<file path="src/rtl/branch_pc_ctrl.sv">
// branch_pc_ctrl: fetch PC register, next-PC select and redirect flushes.
// Ports: clk/reset, EX branch, ID jump, load-use stall in; PC, PC_plus4, flushes, counters out.
module branch_pc_ctrl #(
  parameter logic [31:0] RESET_PC  = 32'h0040_0000,
  parameter int          CNT_WIDTH = 16
) (
  input  logic                 clk,
  input  logic                 reset,
  input  logic                 Branch_hazard,
  input  logic [31:0]          EX_BranchTarget,
  input  logic                 ID_Jump,
  input  logic [31:0]          ID_JumpTarget,
  input  logic                 Load_use_stall,
  output logic [31:0]          PC,
  output logic [31:0]          PC_plus4,
  output logic                 IF_ID_Flush,
  output logic                 ID_EX_Flush,
  output logic [CNT_WIDTH-1:0] Branch_count,
  output logic [CNT_WIDTH-1:0] Stall_count
);

  typedef enum logic [1:0] {
    SEL_SEQ,
    SEL_JUMP,
    SEL_STALL,
    SEL_BRANCH
  } sel_t;

  localparam logic [CNT_WIDTH-1:0] CNT_MAX = '1;
  localparam logic [CNT_WIDTH-1:0] CNT_ONE =
    {{(CNT_WIDTH-1){1'b0}}, 1'b1};

  sel_t        sel;
  logic [31:0] next_pc;

  assign PC_plus4 = PC + 32'd4;

  // A branch in EX means the ID instruction is wrong-path,
  // so it outranks both the stall and the jump.
  always_comb begin
    sel = SEL_SEQ;
    priority case (1'b1)
      Branch_hazard:  sel = SEL_BRANCH;
      Load_use_stall: sel = SEL_STALL;
      ID_Jump:        sel = SEL_JUMP;
      default:        sel = SEL_SEQ;
    endcase
  end

  always_comb begin
    next_pc     = PC_plus4;
    IF_ID_Flush = 1'b0;
    ID_EX_Flush = 1'b0;
    unique case (sel)
      SEL_BRANCH: begin
        next_pc     = EX_BranchTarget;
        IF_ID_Flush = 1'b1;
        ID_EX_Flush = 1'b1;
      end
      SEL_STALL: begin
        next_pc     = PC;
        ID_EX_Flush = 1'b1;
      end
      SEL_JUMP: begin
        next_pc     = ID_JumpTarget;
        IF_ID_Flush = 1'b1;
      end
      default: next_pc = PC_plus4;
    endcase
    if (reset) begin
      IF_ID_Flush = 1'b0;
      ID_EX_Flush = 1'b0;
    end
  end

  always_ff @(posedge clk) begin
    if (reset) begin
      PC           <= RESET_PC;
      Branch_count <= '0;
      Stall_count  <= '0;
    end else begin
      PC <= next_pc;
      if (sel == SEL_BRANCH && Branch_count != CNT_MAX)
        Branch_count <= Branch_count + CNT_ONE;
      if (sel == SEL_STALL && Stall_count != CNT_MAX)
        Stall_count <= Stall_count + CNT_ONE;
    end
  end

endmodule
</file>
<file path="config.mk">
export PLATFORM = ihp-sg13g2
export DESIGN_NAME = branch_pc_ctrl
export DESIGN_NICKNAME = d
export VERILOG_FILES = /design/src/rtl/branch_pc_ctrl.sv
export SDC_FILE = /design/constraint.sdc
export NUM_CORES = 1
export LEC_CHECK = 0
export BUFFER_PORTS_ARGS = -buffer_cell sg13g2_buf_2
export CAP_MARGIN = 20
export CORE_UTILIZATION = 50
export DETAILED_ROUTE_END_ITERATION = 7
export GPL_ROUTABILITY_DRIVEN = 0
export PLACE_DENSITY = 0.81
export SYNTH_ARGS = -nofsm -noshare
export SYNTH_HDL_FRONTEND = slang
export SYNTH_SLANG_ARGS = --single-unit
</file>
<file path="constraint.sdc">
create_clock -name clk -period 1.6 [get_ports clk]
set_input_delay 0 -clock clk [delete_from_list [all_inputs] [get_ports clk]]
set_output_delay 0 -clock clk [all_outputs]
set_load 0.05 [all_outputs]
</file>
# --- Word level (Yosys, flattened, before mapping) ---
# Cells that the tools add are included.
# Widths: inputs -> output; s select.
totals:
  in_bits: 69
  out_inout_bits: 98
  register_bits: 64
  wordCells: 23
classes:
  reduce_logical: 4
  muxes: 8
  eq_ne: 5
  n_addsub: 3
ops:
  columns: ["cell", "n"]
  rows:
  - ["$pmux 32 s3", 1]
  - ["$add 16x1->16 const B", 2]
  - ["$add 32x3->32 const B", 1]
  - ["$ne 16x16->1 const B", 2]
  - ["$mux 1", 5]
  - ["$eq 2x2->1 const B", 2]
  - ["$mux 2", 2]
  - ["$reduce_or 2->1", 2]
  - ["$eq 2x1->1 const B", 1]
  - ["$logic_and 1x1->1", 2]

# --- Longest topological paths before layout ---
# Gate-level depths: netlist (run 1).
depth:
  depth_word: 7
  ltp_mapped: 9
  depth_no_buf: 5

# --- Worst setup path after synthesis (run 1) ---
# OpenSTA, ideal clock, no wires.
synth_timing:
  path_kind: "register to output"
  startpoint: "reg PC[3]"
  endpoint: "out PC_plus4[30]"
  t_required_ns: 1.600
  path_stages_with_launch: 9
  arrival_ns: 1.532
  path_buffers: 4
  setup_slack_ns: 0.068
  cell_sequence: "dfrbpq_1 > buf_8 > and4_1 > buf_8 > and4_1 > buf_8 > buf_16 > nand3_1 > xnor2_1"
synth_via:
  elab_chain_len: 1
synth_lines:
  columns: ["item", "line", "rtl"]
  rows:
  - ["start, declared", "14", "output logic [31:0] PC,"]
  - ["start signal, assigned", "82", "PC <= next_pc;"]
  - ["$add 32x3->32", "36", "assign PC_plus4 = PC + 32'd4;"]
  - ["end, declared", "15", "output logic [31:0] PC_plus4,"]
# Every way passes these cells.

# --- Worst setup path after layout (run 1) ---
layout_timing:
  startpoint: "reg PC[4]"
  endpoint: "out PC_plus4[22]"
# Same word-level chain as after synthesis.

==> impl_summary.txt, run 1 <==
----------------------------------------------------
[Timing]
  RSZ-0062 raised after global routing ... true
  Setup Total Neg Slack ... -0.04844 ns
  Final Hold Violating Endpoints ... 0
  Total of endpoints with negative setup slack in the final report ... 3
  Headroom to the max-slew limit ... 0.8629
  Post-route clock skew ... 0.007321 ns
  Minimum period implied by the final worst setup slack ... 1.638 ns
  Pins over their fanout limit ... 1
  Achievable clock frequency ... 610.7 MHz
  Post-route setup slack ... -0.03756 ns
  Final Max Tran Viols ... 0
  Transition time at the pin with the least slew margin ... 0.3439 ns
  Final worst-path cycle share ... 1.023

[Pwr]
  Combinational group share of total power ... 0.187
  Peak ir drop on the vdd network ... 0.007674 V
  Internal power summed over all cells ... 3303 µW
  Seq pwr share ... 0.532
  Clock network fraction of total power ... 0.281
  Cell Pwr Density ... 379.7 nW/µm²
  Sw Pwr ... 1040 µW
  Leakage dissipation ... 0.3609 µW
  Proportion of total power due to net switching ... 0.2394

[Placed design]
  Standard cell area after detailed placement ... 10050 µm²
  Placed wire-length estimate ... 17600 µm
  I/O Buffers ... 166

[Floorplanning]
  Core area ... 15930 µm²
  Die height ... 163.1 µm
  Horizontal die dimension ... 163.1 µm
  Tap cell instance count ... 0
  Starting density of the core ... 0.5154
  Die ar. ... 26610 µm²
  Count of standard-cell rows ... 33
  I/O pins ... 167

[CTS]
  Master cell of the clock root buffer ... sg13g2_buf_4
  Register clock-pin slew on the reported worst setup and hold paths ... 0.03 ns
  TritonCTS sink count ... 64
  Longest Clk Path Bufs ... 2
  Maximum level of the CTS H-tree ... 4
  Number of buffers created by CTS ... 17
  Clock tree from TritonCTS ... done
  Clock Latency Late Sink ... 0.33 ns

[Hold path]
  HP Class ... input port to flip-flop
  Cell depth of the worst hold path ... 5

[Worst setup path]
  Required time of the worst setup path ... 1.60 ns
  Cell mode on critical path ... sg13g2_and4_2
  Worst stage delay on the critical path ... 0.24 ns
  Maximum fanout encountered on the critical timing path ... 4
  Data arrival at the endpoint of the critical path ... 1.64 ns
  Capturing element type of the critical path ... output port
  Kind of critical path ... flip-flop to output port
  Number of cells on the critical path ... 6
  Path depth of the worst reg2reg path ... 8
  Setup crit start kind ... flip-flop
  Cell breakdown of the critical path ... and4_2 -> and4_2 -> buf_2 -> nand3_1 -> xnor2_1 -> buf_4
  Kind of cell adding the most delay to the critical path ... simple AND/OR/NAND/NOR gates
  Count of buffering cells on the critical path with inverters included ... 2
  Max stage delay cell, worst path ... sg13g2_and4_2

[GRT]
  Overflow left after global routing ... 0
  Global-route wire length before repair ... 34640 µm
  Pin count of the biggest net entering global routing ... 17
  Antenna violations before repair ... 0
  Number of global-route vias before repair ... 5091
  Total global-route track usage ... 0.1141

[Route]
  Initial DRC Count ... 425
  Routed length per instance ... 26.08 µm
  Total vias in the final route ... 5343
  DRC Markers ... 0
  Remaining antenna violation count ... 0
  DR vias/cell ... 5.990
  Total Routed Length ... 23260 µm
  Detailed Routing Iterations Pass 1 ... 4

[Synthesis]
  Number of warnings issued by yosys ... 1
  Mean instance size in the synthesized netlist ... 14.28 µm²
  Flip-flop cell with the highest count after synthesis ... sg13g2_dfrbpq_1
  Number of library cell types mapped by synthesis ... 35
  Gate Count Post-Synth ... 575
  Number of register bits inferred by synthesis ... 64
  Synth Cell Area ... 8208 µm²
  Share of synthesized area occupied by flip-flops and latches ... 0.3820

[Final layout]
  Area growth syn-to-layout ... 39.35%
  Layout net count ... 963
  Share of cells above drive strength 1 ... 0.2522
  Fillcell total ... 758
  Util after Layout ... 0.7182
  Storage cell area ... 3153 µm²
  Antenna Diode Count ... 0
  Area occupied by multi-input gates ... 4445 µm²
  Final standard cell area without fillers ... 11440 µm²

[Outcome]
  Result of the run ... finished with violations
  Violations in the final reports ... max-fanout violations, negative setup slack

[Run]
  Max-cap viol count ... 0

----------------------------------------------------
[path summary, 6_finish.rpt]
kind / slack (ns) / start / to
worst max-delay path: -0.04 / PC[4] / PC_plus4[22]
worst min-delay path: 0.01 / ID_JumpTarget[25] / PC[25]
worst max register to register: 0.09 / PC[4] / PC[27]
worst min register to register: 0.31 / Branch_count[7] / Branch_count[7]
[cell families (layout without fill, tap and decap cells)]
logic type / Yosys count / count (layout) / synth area share
AND/OR/NAND/NOR: 239 / 239 / 0.2679
multiplexers: 11 / 11 / 0.02431
XOR/XNOR: 37 / 37 / 0.06543
other: 1 / 64 / 0.0008842
AO/OA/AOI/OAI: 148 / 148 / 0.1790
buffers and inverters: 75 / 329 / 0.08046
flip-flops: 64 / 64 / 0.3820
[sequential cells by signal, summed over array words and instances, names as in the netlist]
register      count
Branch_count     16
PC               32
Stall_count      16
[final cells by class]
class | count | area share
multi-input combinational | 435 | 0.3886
sequential | 64 | 0.2757
tie | 64 | 0.04061
timing repair buffer | 287 | 0.2489
clock buffer | 17 | 0.03426
inverter | 25 | 0.01190
[Yosys cell counts (13+ instances only)]
master | n | area share
sg13g2_a21o_1 | 13 | 0.020
sg13g2_o21ai_1 | 46 | 0.051
sg13g2_nor3_1 | 23 | 0.025
sg13g2_dfrbpq_1 | 64 | 0.38
sg13g2_a21oi_1 | 73 | 0.081
sg13g2_nor2b_1 | 14 | 0.015
sg13g2_xnor2_1 | 26 | 0.046
sg13g2_nor2_1 | 51 | 0.045
sg13g2_buf_1 | 30 | 0.027
sg13g2_inv_1 | 25 | 0.017
sg13g2_nand3_1 | 30 | 0.033
sg13g2_nand2_1 | 39 | 0.034
sg13g2_nand4_1 | 20 | 0.027
sg13g2_and2_1 | 18 | 0.020
sg13g2_a221oi_1 | 14 | 0.025
[per-layer routing]
layer	GRT usage	routed length, µm	part of all wire	vias to the layer above
Metal5	0	41	0.0018	-
Metal4	0.004826	1434	0.062	5
Metal3	0.1643	9382	0.40	244
Metal2	0.3037	12400	0.53	2467
Metal1	-	-	-	2627
[worst min-delay path, cell delays in order]
cell,delay [ns]
sg13g2_buf_2,0.06
sg13g2_a21oi_1,0.07
sg13g2_nor2_1,0.04
sg13g2_a21oi_1,0.06
sg13g2_a221oi_1,0.07
[power by group through the flow]
stage	combinational [µW]	clock, µW	sequential, µW
CTS	778	1230	2310
finish	810	1220	2310
detailed placement	708	0	2330
global placement	696	0	2320
global route	866	1300	2320
floorplan	376	0	2420
[layout by cell type (no fill, tap or decap), drive strengths merged, types with 9 or more instances in the layout]
| master | netlist | layout |
|---|---|---|
| nand4 | 20 | 20 |
| nor3 | 26 | 26 |
| nand3 | 30 | 30 |
| a21o | 13 | 13 |
| xor2 | 11 | 11 |
| nor2b | 15 | 15 |
| mux2 | 11 | 11 |
| dlygate4sd3 | 0 | 37 |
| xnor2 | 26 | 26 |
| a221oi | 14 | 14 |
| tiehi | 1 | 64 |
| and2 | 18 | 18 |
| and4 | 9 | 9 |
| nor2 | 53 | 53 |
| o21ai | 46 | 46 |
| a21oi | 73 | 73 |
| dfrbpq | 64 | 64 |
| inv | 25 | 25 |
| nand2 | 39 | 39 |
| buf | 50 | 267 |
[metrics by stage]
| step | hold slack (ns) | instances | power [µW] | setup WS [ns] |
|---|---|---|---|---|
| final | 0.01273 | 892 | 4343 | -0.03756 |
| after global routing | 0.01459 | 892 | 4485 | -0.1030 |
| after CTS | 0.004305 | 870 | 4321 | -0.01010 |
| after detailed placement | 0.1822 | 809 | 3036 | 0.1487 |
| after global placement | 0.1748 | 809 | 3018 | 0.2401 |
| after floorplan | 0.1099 | 638 | 2796 | 0.06830 |
[repair_timing]
action | in CTS | in global routing
hold endpoints to repair | 30 | 0
setup endpoints to repair | 13 | 18
resized for setup | 19 | 22
hold buffers | 37 | 0
setup buffers | 7 | 22
pin swaps | 8 | 11
(Power assumes the default switching activity.)
==> run 2: changes to the inputs <==
ABC_AREA = 1   (was unset)
PLACE_DENSITY = 0.84   (was 0.81)
==> run 2 against run 1 <==
Net effect:
- the flow now stops in global routing (5_1_grt)
- synthesized area shrank 20%
- synthesized cell count shrank 23%
==> impl_summary.txt, run 2 <==
----------------------------------------------------
[Synthesis]
  Number of library cell types mapped by synthesis ... 21 (-40%)
  Share of synthesized area occupied by flip-flops and latches ... 0.4786 (+0.09659)
  Gate Count Post-Synth ... 442 (-23%)
  Top-area cell type share of the netlist area ... 0.4786 (+0.09659)
  Number of warnings issued by yosys ... 1 (unchanged)
  Cell with the most instances after synthesis ... sg13g2_nor2_1
  Synth Cell Area ... 6552 µm² (-20%)
  Mean instance size in the synthesized netlist ... 14.82 µm² (+3.8%)
  Ranking of synthesized cells by area ... sg13g2_dfrbpq_1 (48%), sg13g2_a221oi_1 (9.7%), sg13g2_nor2_1 (7.2%), sg13g2_nand2_1 (5.9%), sg13g2_nor3_1 (4.0%)
  Commonest cells in the netlist ... sg13g2_nor2_1 (65), sg13g2_dfrbpq_1 (64), sg13g2_nand2_1 (53), sg13g2_inv_1 (45), sg13g2_a221oi_1 (44)
  Dominant cell type by area after synthesis ... sg13g2_dfrbpq_1
  Number of register bits inferred by synthesis ... 64 (unchanged)
  Flip-flop cell with the highest count after synthesis ... sg13g2_dfrbpq_1

[Floorplanning]
  Die height ... 149.5 µm (-8.4%)
  Horizontal die dimension ... 149.5 µm (-8.4%)
  Count of standard-cell rows ... 29 (-12%)
  I/O pins ... 167 (unchanged)
  Starting density of the core ... 0.5254 (+0.01001)

[CTS]
  Number of buffers created by CTS ... 17 (unchanged)
  Longest Clk Path Bufs ... 2 (unchanged)
  Master cell of the clock root buffer ... sg13g2_buf_4
  TritonCTS sink count ... 64 (unchanged)
  Maximum level of the CTS H-tree ... 4 (unchanged)

[Outcome]
  Result of the run ... stopped before the end
  First error ... [ERROR DPL-0038] Utilization greater than 100%, impossible to legalize
  Stage where the run ended ... global routing (5_1_grt)

[Placed design]
  Placed wire-length estimate ... 15060 µm (-14%)
  I/O Buffers ... 166 (unchanged)

[Timing]
  Endpoint with the least setup slack after the last repair ... PC_plus4[29]
  Worst EP Category ... primary output

[GRT]
  Pin count of the biggest net entering global routing ... 17

----------------------------------------------------
run 2: timing repair:
action / CTS
endpoints found under the setup margin: 51
endpoints found under the hold margin: 36
pin swaps: 24
hold buffers: 65
gates resized for setup: 72
setup buffers: 88
run 2: cells by family after synthesis:
family | share of synthesized area
and+or+nand+nor | 0.2448
AOI/OAI and AO/OA | 0.1625
buffers and inverters | 0.06647
DFF | 0.4786
xor gates and xnor gates | 0.04653
other | 0.001108
run 2: per-stage QoR:
step | std cells | area (µm²) | hold slack, ns | setup slack, ns | util
CTS | 930 | 11810 | 0.003606 | -0.6501 | 0.9473
floorplan | 505 | 7147 | 0.1544 | -1.069 | -
global placement | 748 | 9239 | 0.1761 | -0.2320 | 0.7409
detailed placement | 748 | 9239 | 0.1818 | -0.3169 | 0.7409
==> run 3: changes to the inputs <==
CORE_UTILIZATION = 35   (was 50)
PLACE_DENSITY = unset   (was 0.84)
PLACE_DENSITY_LB_ADDON = 0.15   (was unset)
==> run 3 against run 2 <==
Net effect:
- the flow now finishes, with violations (max-fanout violations, negative setup slack)
- synthesized area stayed put
- synthesized cell count unchanged
==> impl_summary.txt, run 3 <==
----------------------------------------------------
[Worst setup path]
  Cell breakdown of the critical path ... nand2_2 -> nor3_2 -> nand4_1 -> nor3_2 -> nand4_1 -> buf_2 -> nor3_2 -> nand4_1 -> nor3_2 -> nand3_1 -> buf_4 -> nor2_1 -> nand3_1 -> nand2_1 -> nand2_2 -> buf_2 -> buf_8
  Capturing element type of the critical path ... output port
  Cell mode on critical path ... sg13g2_nor3_2
  Maximum fanout encountered on the critical timing path ... 3
  Setup crit start kind ... flip-flop
  Worst stage delay on the critical path ... 0.19 ns
  Kind of critical path ... flip-flop to output port
  Required time of the worst setup path ... 1.60 ns
  Max stage delay cell, worst path ... sg13g2_dfrbpq_2
  Data arrival at the endpoint of the critical path ... 2.29 ns
  Register-to-register setup slack ... -0.54 ns

[Pwr]
  Seq pwr share ... 0.501
  Sw Pwr ... 1060 µW
  Combinational group share of total power ... 0.200
  Peak ir drop on the vdd network ... 0.01841 V
  Proportion of total power due to net switching ... 0.2321
  Leakage dissipation ... 0.4698 µW
  Internal power summed over all cells ... 3508 µW
  Clock network fraction of total power ... 0.299
  Cell Pwr Density ... 376.1 nW/µm²

[Timing]
  RSZ-0062 raised after global routing ... true
  Post-route clock skew ... 0.004102 ns
  Total of endpoints with negative setup slack in the final report ... 52
  Final Max Tran Viols ... 0
  Minimum period implied by the final worst setup slack ... 2.293 ns
  Transition time at the pin with the least slew margin ... 0.3513 ns
  Post-route setup slack ... -0.6933 ns
  Final Hold Violating Endpoints ... 0
  Final worst-path cycle share ... 1.433
  Achievable clock frequency ... 436.0 MHz
  Pins over their fanout limit ... 1
  Headroom to the max-slew limit ... 0.8599

[Route]
  Detailed Routing Iterations Pass 1 ... 5
  DRC Markers ... 0
  Routed length per instance ... 23.68 µm
  Total vias in the final route ... 4929
  Total Routed Length ... 22190 µm
  Remaining antenna violation count ... 0
  DR vias/cell ... 5.260
  Initial DRC Count ... 298

[GRT]
  Antenna violations before repair ... 0
  Pin count of the biggest net entering global routing ... 17
  Overflow left after global routing ... 0
  Number of global-route vias before repair ... 4898
  Total global-route track usage ... 0.1003
  Global-route wire length before repair ... 33230 µm

[Run]
  Max-cap viol count ... 0

[Final layout]
  Registers with the most flip-flops ... PC (32), Branch_count (16), Stall_count (16)
  Area growth syn-to-layout ... 85.41%
  Max reg flops ... 32
  Share of cells above drive strength 1 ... 0.3436
  Most frequent standard cell in the layout excluding fill and tap cells ... sg13g2_buf_1
  Antenna Diode Count ... 0
  Non-filler cells, final ... 937
  Most frequent cells in the layout ... sg13g2_buf_1 (184), sg13g2_buf_2 (165), sg13g2_dlygate4sd3_1 (66)
  Register containing the most flip-flops in the final layout ... PC
  Layout net count ... 993

[Synthesis]
  Share of synthesized area occupied by flip-flops and latches ... 0.4786 (unchanged)
  Dominant cell type by area after synthesis ... sg13g2_dfrbpq_1
  Top-area cell type share of the netlist area ... 0.4786 (unchanged)
  Commonest cells in the netlist ... sg13g2_nor2_1 (65), sg13g2_dfrbpq_1 (64), sg13g2_nand2_1 (53), sg13g2_inv_1 (45), sg13g2_a221oi_1 (44)
  Synth Cell Area ... 6552 µm² (unchanged)
  Fraction of the mapped netlist area in simple logic gates ... 0.2448 (unchanged)
  Mean instance size in the synthesized netlist ... 14.82 µm² (unchanged)
  Number of library cell types mapped by synthesis ... 21 (unchanged)
  Share of cell area taken by muxes after synthesis ... 0 (unchanged)
  Post-synthesis share of cell area spent on xor and xnor gates ... 0.04653 (unchanged)
  Combinational family with the most area after synthesis ... simple AND/OR/NAND/NOR gates
  Ranking of synthesized cells by area ... sg13g2_dfrbpq_1 (48%), sg13g2_a221oi_1 (9.7%), sg13g2_nor2_1 (7.2%), sg13g2_nand2_1 (5.9%), sg13g2_nor3_1 (4.0%)
  Cell with the most instances after synthesis ... sg13g2_nor2_1
  Number of warnings issued by yosys ... 1 (unchanged)
  Flip-flop cell with the highest count after synthesis ... sg13g2_dfrbpq_1
  Gate Count Post-Synth ... 442 (unchanged)
  Share of the synthesized area in compound gates (AO/OA/AOI/OAI) ... 0.1625 (unchanged)
  Number of register bits inferred by synthesis ... 64 (unchanged)

[Hold path]
  HP Class ... input port to flip-flop

[Floorplanning]
  I/O pins ... 167 (unchanged)
  Core area ... 18040 µm²
  Starting density of the core ... 0.3633 (-0.1621)
  Count of standard-cell rows ... 35 (+21%)
  Tap cell instance count ... 0
  Die height ... 171.8 µm (+15%)
  Die ar. ... 29520 µm²
  Horizontal die dimension ... 171.8 µm (+15%)

[CTS]
  Clock Latency Late Sink ... 0.33 ns
  Number of buffers created by CTS ... 17 (unchanged)
  Maximum level of the CTS H-tree ... 4 (unchanged)
  TritonCTS sink count ... 64 (unchanged)
  Master cell of the clock root buffer ... sg13g2_buf_4
  Register clock-pin slew on the reported worst setup and hold paths ... 0.03 ns
  Clock tree from TritonCTS ... done
  Longest Clk Path Bufs ... 2 (unchanged)

[Placed design]
  DP Worst Slack ... -0.3954 ns (-0.07855 ns)
  I/O Buffers ... 166 (unchanged)
  Placed wire-length estimate ... 14940 µm (-0.74%)
  Placed cell count ... 747 (-0.13%)

[Outcome]
  Result of the run ... finished with violations
  Violations in the final reports ... max-fanout violations, negative setup slack

----------------------------------------------------
## run 3: cell counts after synthesis
Identical to the previous run, type by type.
## run 3: area by class of cell
type	instances	area, µm²
tie cells	64	464.5
fillers	885	5888
flip-flops and latches	64	3163
multi-input cells	306	3331
repair buffers	426	4427
inverters	45	261.3
clock buffers	32	500.8
## run 3: power by group through the flow
stage	Combinational, µW	Clock, µW	Sequential (µW)
final	912	1370	2290
after global routing	971	1460	2300
after CTS	868	1390	2290
after detailed placement	681	0	2310
after global placement	676	0	2310
after floorplan	304	0	2420
## run 3: per-layer routing
layer / vias to the layer above / routed length [µm] / track usage / part of all wire
Metal4: 0 / 1442 / 0.007233 / 0.065
Metal5: - / 0 / 0 / 0
Metal1: 2486 / - / - / -
Metal3: 195 / 8553 / 0.1388 / 0.39
Metal2: 2248 / 12190 / 0.2702 / 0.55
## run 3: timing repair
action	in CTS	in global routing
hold buffers	66	0
setup buffers	91	35
pin swaps	23	24
setup endpoints to repair	50	68
gates cloned	0	0
hold endpoints to repair	36	0
resized for setup	72	62
## run 3: path summary, 6_finish.rpt
path	from	endpoint	cells past startpoint
max reg2reg	PC[3]	PC[29]	17
min	Branch_hazard	Branch_count[14]	4
max	PC[3]	PC_plus4[31]	17
min reg2reg	Stall_count[10]	Stall_count[10]	2
## run 3: metrics by stage
step / total power (µW) / setup TNS [ns] / cell area [µm²] / hold slack (ns) / util
after floorplan: 2727 / -21.93 / 7147 / 0.1544 / -
after global placement: 2983 / -6.309 / 9214 / 0.1966 / 0.5109
after detailed placement: 2991 / -9.822 / 9214 / 0.1992 / 0.5109
after CTS: 4551 / -14.39 / 11780 / 0.01662 / 0.6530
after global routing: 4730 / -28.24 / 12150 / 0.02740 / 0.6735
final: 4569 / -17.71 / 12150 / 0.02463 / 0.6735
## run 3: kinds of logic after synthesis
| logic type | after synthesis |
|---|---|
| AND/OR/NAND/NOR | 195 |
| AO/OA/AOI/OAI | 90 |
| buffers and inverters | 71 |
| flip-flops | 64 |
| XOR/XNOR | 21 |
| other | 1 |
## run 3: worst max-delay path, delay by kind of cell (launching register included)
kind | cells | cell delay [ns]
buffers and inverters | 4 | 0.38
DFF | 1 | 0.19
and+or+nand+nor | 13 | 1.40
==> run 4: changes to the inputs <==
SKIP_LAST_GASP = 1   (was unset)
==> run 4 against run 3 <==
Net effect:
- total power fell by 0.23%
- maximum frequency shrank 0.77%
- worst hold slack got worse by 0.0015 ns
- the flow still finishes with violations (max-fanout violations, negative setup slack)
- clock skew hardly changed
- highest routed layer unchanged
- largest power group unchanged
==> impl_summary.txt, run 4 (synthesized netlist as in run 3, its figures left out) <==
----------------------------------------------------
[Outcome]
  Result of the run ... finished with violations
  Violations in the final reports ... max-fanout violations, negative setup slack

[Timing]
  Final worst-path cycle share ... 1.444 (+0.01111)
  Achievable clock frequency ... 432.7 MHz (-0.77%)
  Pins over their fanout limit ... 1 (unchanged)
  Final Max Tran Viols ... 0 (unchanged)
  Headroom to the max-slew limit ... 0.8580 (-0.001898)
  Minimum period implied by the final worst setup slack ... 2.311 ns (+0.01777 ns)
  Total of endpoints with negative setup slack in the final report ... 52 (unchanged)
  Post-route clock skew ... 0.003667 ns (-0.0004349 ns)
  RSZ-0062 raised after global routing ... true
  Transition time at the pin with the least slew margin ... 0.3560 ns (+0.004759 ns)
  Final Hold Violating Endpoints ... 0 (unchanged)
  Post-route setup slack ... -0.7111 ns (-0.01777 ns)

[CTS]
  TritonCTS sink count ... 64 (unchanged)
  Longest Clk Path Bufs ... 2 (unchanged)
  Clock tree from TritonCTS ... done
  Maximum level of the CTS H-tree ... 4 (unchanged)
  Clock Latency Late Sink ... 0.33 ns (about the same)
  Register clock-pin slew on the reported worst setup and hold paths ... 0.03 ns (about the same)
  Number of buffers created by CTS ... 17 (unchanged)
  Master cell of the clock root buffer ... sg13g2_buf_4

[Worst setup path]
  Required time of the worst setup path ... 1.60 ns (about the same)
  Data arrival at the endpoint of the critical path ... 2.31 ns (+0.02 ns)
  Cell mode on critical path ... sg13g2_nor3_2
  Worst stage delay on the critical path ... 0.19 ns (about the same)
  Cell breakdown of the critical path ... nand2_2 -> nor3_2 -> nand4_1 -> nor3_2 -> nand4_1 -> buf_2 -> nor3_2 -> nand4_1 -> nor3_2 -> nand3_1 -> buf_4 -> nor3_2 -> nand3_1 -> nand2_2 -> buf_1 -> buf_2
  Launch instance of the worst register-to-register path ... PC[3]
  Max stage delay cell, worst path ... sg13g2_dfrbpq_2
  Kind of critical path ... flip-flop to output port
  Setup crit start kind ... flip-flop
  R2r endpoint ... PC[25]
  Path depth of the worst reg2reg path ... 18 (+1)
  Capturing element type of the critical path ... output port
  Register-to-register setup slack ... -0.53 ns (about the same)
  Maximum fanout encountered on the critical timing path ... 4 (+1)

[Floorplanning]
  Die height ... 171.8 µm (unchanged)
  Starting density of the core ... 0.3633 (unchanged)
  Horizontal die dimension ... 171.8 µm (unchanged)
  Die ar. ... 29520 µm² (unchanged)
  Tap cell instance count ... 0 (unchanged)
  Count of standard-cell rows ... 35 (unchanged)
  I/O pins ... 167 (unchanged)
  Core area ... 18040 µm² (unchanged)

[Final layout]
  Most frequent standard cell in the layout excluding fill and tap cells ... sg13g2_buf_1
  Antenna Diode Count ... 0 (unchanged)
  Fillcell total ... 894 (+1.0%)
  Max reg flops ... 32 (unchanged)
  Share of cells above drive strength 1 ... 0.3405 (-0.003179)
  Non-filler cells, final ... 934 (-0.32%)
  Layout net count ... 990 (-0.30%)
  Area occupied by multi-input gates ... 3322 µm² (-0.27%)
  Most frequent cells in the layout ... sg13g2_buf_1 (183), sg13g2_buf_2 (165), sg13g2_dlygate4sd3_1 (66)
  Registers with the most flip-flops ... PC (32), Branch_count (16), Stall_count (16)
  Register containing the most flip-flops in the final layout ... PC
  Storage cell area ... 3163 µm² (unchanged)
  Area growth syn-to-layout ... 84.44%

[Hold path]
  End point of the most critical hold path ... Branch_count[14]
  HP Class ... input port to flip-flop
  Cell depth of the worst hold path ... 4 (unchanged)
  Start point of the worst hold path ... Branch_hazard

[Route]
  DRC Markers ... 0 (unchanged)
  Total Routed Length ... 21980 µm (-0.94%)
  Total vias in the final route ... 4901 (-0.57%)
  Routed length per instance ... 23.53 µm (-0.62%)
  DR vias/cell ... 5.247 (-0.25%)
  Initial DRC Count ... 290 (-2.7%)
  Remaining antenna violation count ... 0 (unchanged)
  Detailed Routing Iterations Pass 1 ... 4 (-1)

[Placed design]
  Placed cell count ... 747 (unchanged)
  Placed wire-length estimate ... 14940 µm (unchanged)
  I/O Buffers ... 166 (unchanged)
  DP Worst Slack ... -0.3954 ns (unchanged)

[GRT]
  Global-route wire length before repair ... 32780 µm (-1.3%)
  Overflow left after global routing ... 0 (unchanged)
  Pin count of the biggest net entering global routing ... 17 (unchanged)
  Number of global-route vias before repair ... 4879 (-0.39%)
  Total global-route track usage ... 0.09862 (-0.001626)
  Antenna violations before repair ... 0 (unchanged)

[Pwr]
  Peak ir drop on the vdd network ... 0.009132 V (-50%)
  Leakage dissipation ... 0.4709 µW (+0.23%)
  Cell Pwr Density ... 377.2 nW/µm² (+0.30%)

[Run]
  Max-cap viol count ... 0 (unchanged)

----------------------------------------------------
run 4: cell count changes in the layout (fill, tap and decap cells not counted):
| cell | previous run | this run |
|---|---|---|
| sg13g2_buf_1 | 184 | 183 |
| sg13g2_buf_8 | 40 | 38 |
| sg13g2_a21oi_1 | 19 | 20 |
| sg13g2_nand2_1 | 33 | 34 |
| sg13g2_a21oi_2 | 6 | 5 |
| sg13g2_nand2_2 | 22 | 21 |
run 4: critical path: cells and delay by family (launching register included):
kind | cells | cell delay, ns
buffers and inverters | 4 | 0.42
flip-flops | 1 | 0.19
AND/OR/NAND/NOR | 12 | 1.37
run 4: worst max-delay path by stage:
stage | startpoint | to | slack, ns
2_1_floorplan | PC[3] | PC[29] | -1.07
3_3_place_gp | PC[3] | PC[31] | -0.27
3_5_place_dp | PC[3] | PC[29] | -0.40
4_1_cts | PC[3] | PC_plus4[31] | -0.66
5_1_grt | PC[2] | PC_plus4[31] | -0.94
6_report | PC[3] | PC_plus4[31] | -0.71
run 4: cell type report:
type / instances / share of cell area
sequential: 64 / 0.2617
tie: 64 / 0.03844
timing repair buffer: 423 / 0.3619
inverter: 45 / 0.02162
clock buffer: 32 / 0.04144
multi-input combinational: 306 / 0.2749
run 4: what timing repair did:
item | CTS | global route
pin swaps | 21 | 33
resized for setup | 48 | 75
hold buffers | 66 | 0
setup buffers | 91 | 30
endpoints found under the setup margin | 50 | 68
endpoints found under the hold margin | 36 | 0
run 4: routing by layer:
metal	share of wire	GRT usage	wire, µm	vias to the layer above
Metal1	-	-	-	2485
Metal4	0.062	0.007387	1360	0
Metal5	0	0	0	-
Metal2	0.55	0.2627	12050	2235
Metal3	0.39	0.1388	8567	181
run 4: stage by stage:
stage | power, µW | hold slack (ns) | cell area [µm²] | utilization | setup TNS (ns)
finish | 4558 | 0.02311 | 12080 | 0.6700 | -18.64
global route | 4723 | 0.02471 | 12080 | 0.6700 | -29.06
CTS | 4527 | 0.01662 | 11640 | 0.6456 | -15.27
detailed placement | 2991 | 0.1992 | 9214 | 0.5109 | -9.822
global placement | 2983 | 0.1966 | 9214 | 0.5109 | -6.309
floorplan | 2727 | 0.1544 | 7147 | - | -21.93
run 4: power by group:
group	internal (µW)	switching, µW
clock	857	509
sequential	2250	39.8
combinational	394	508
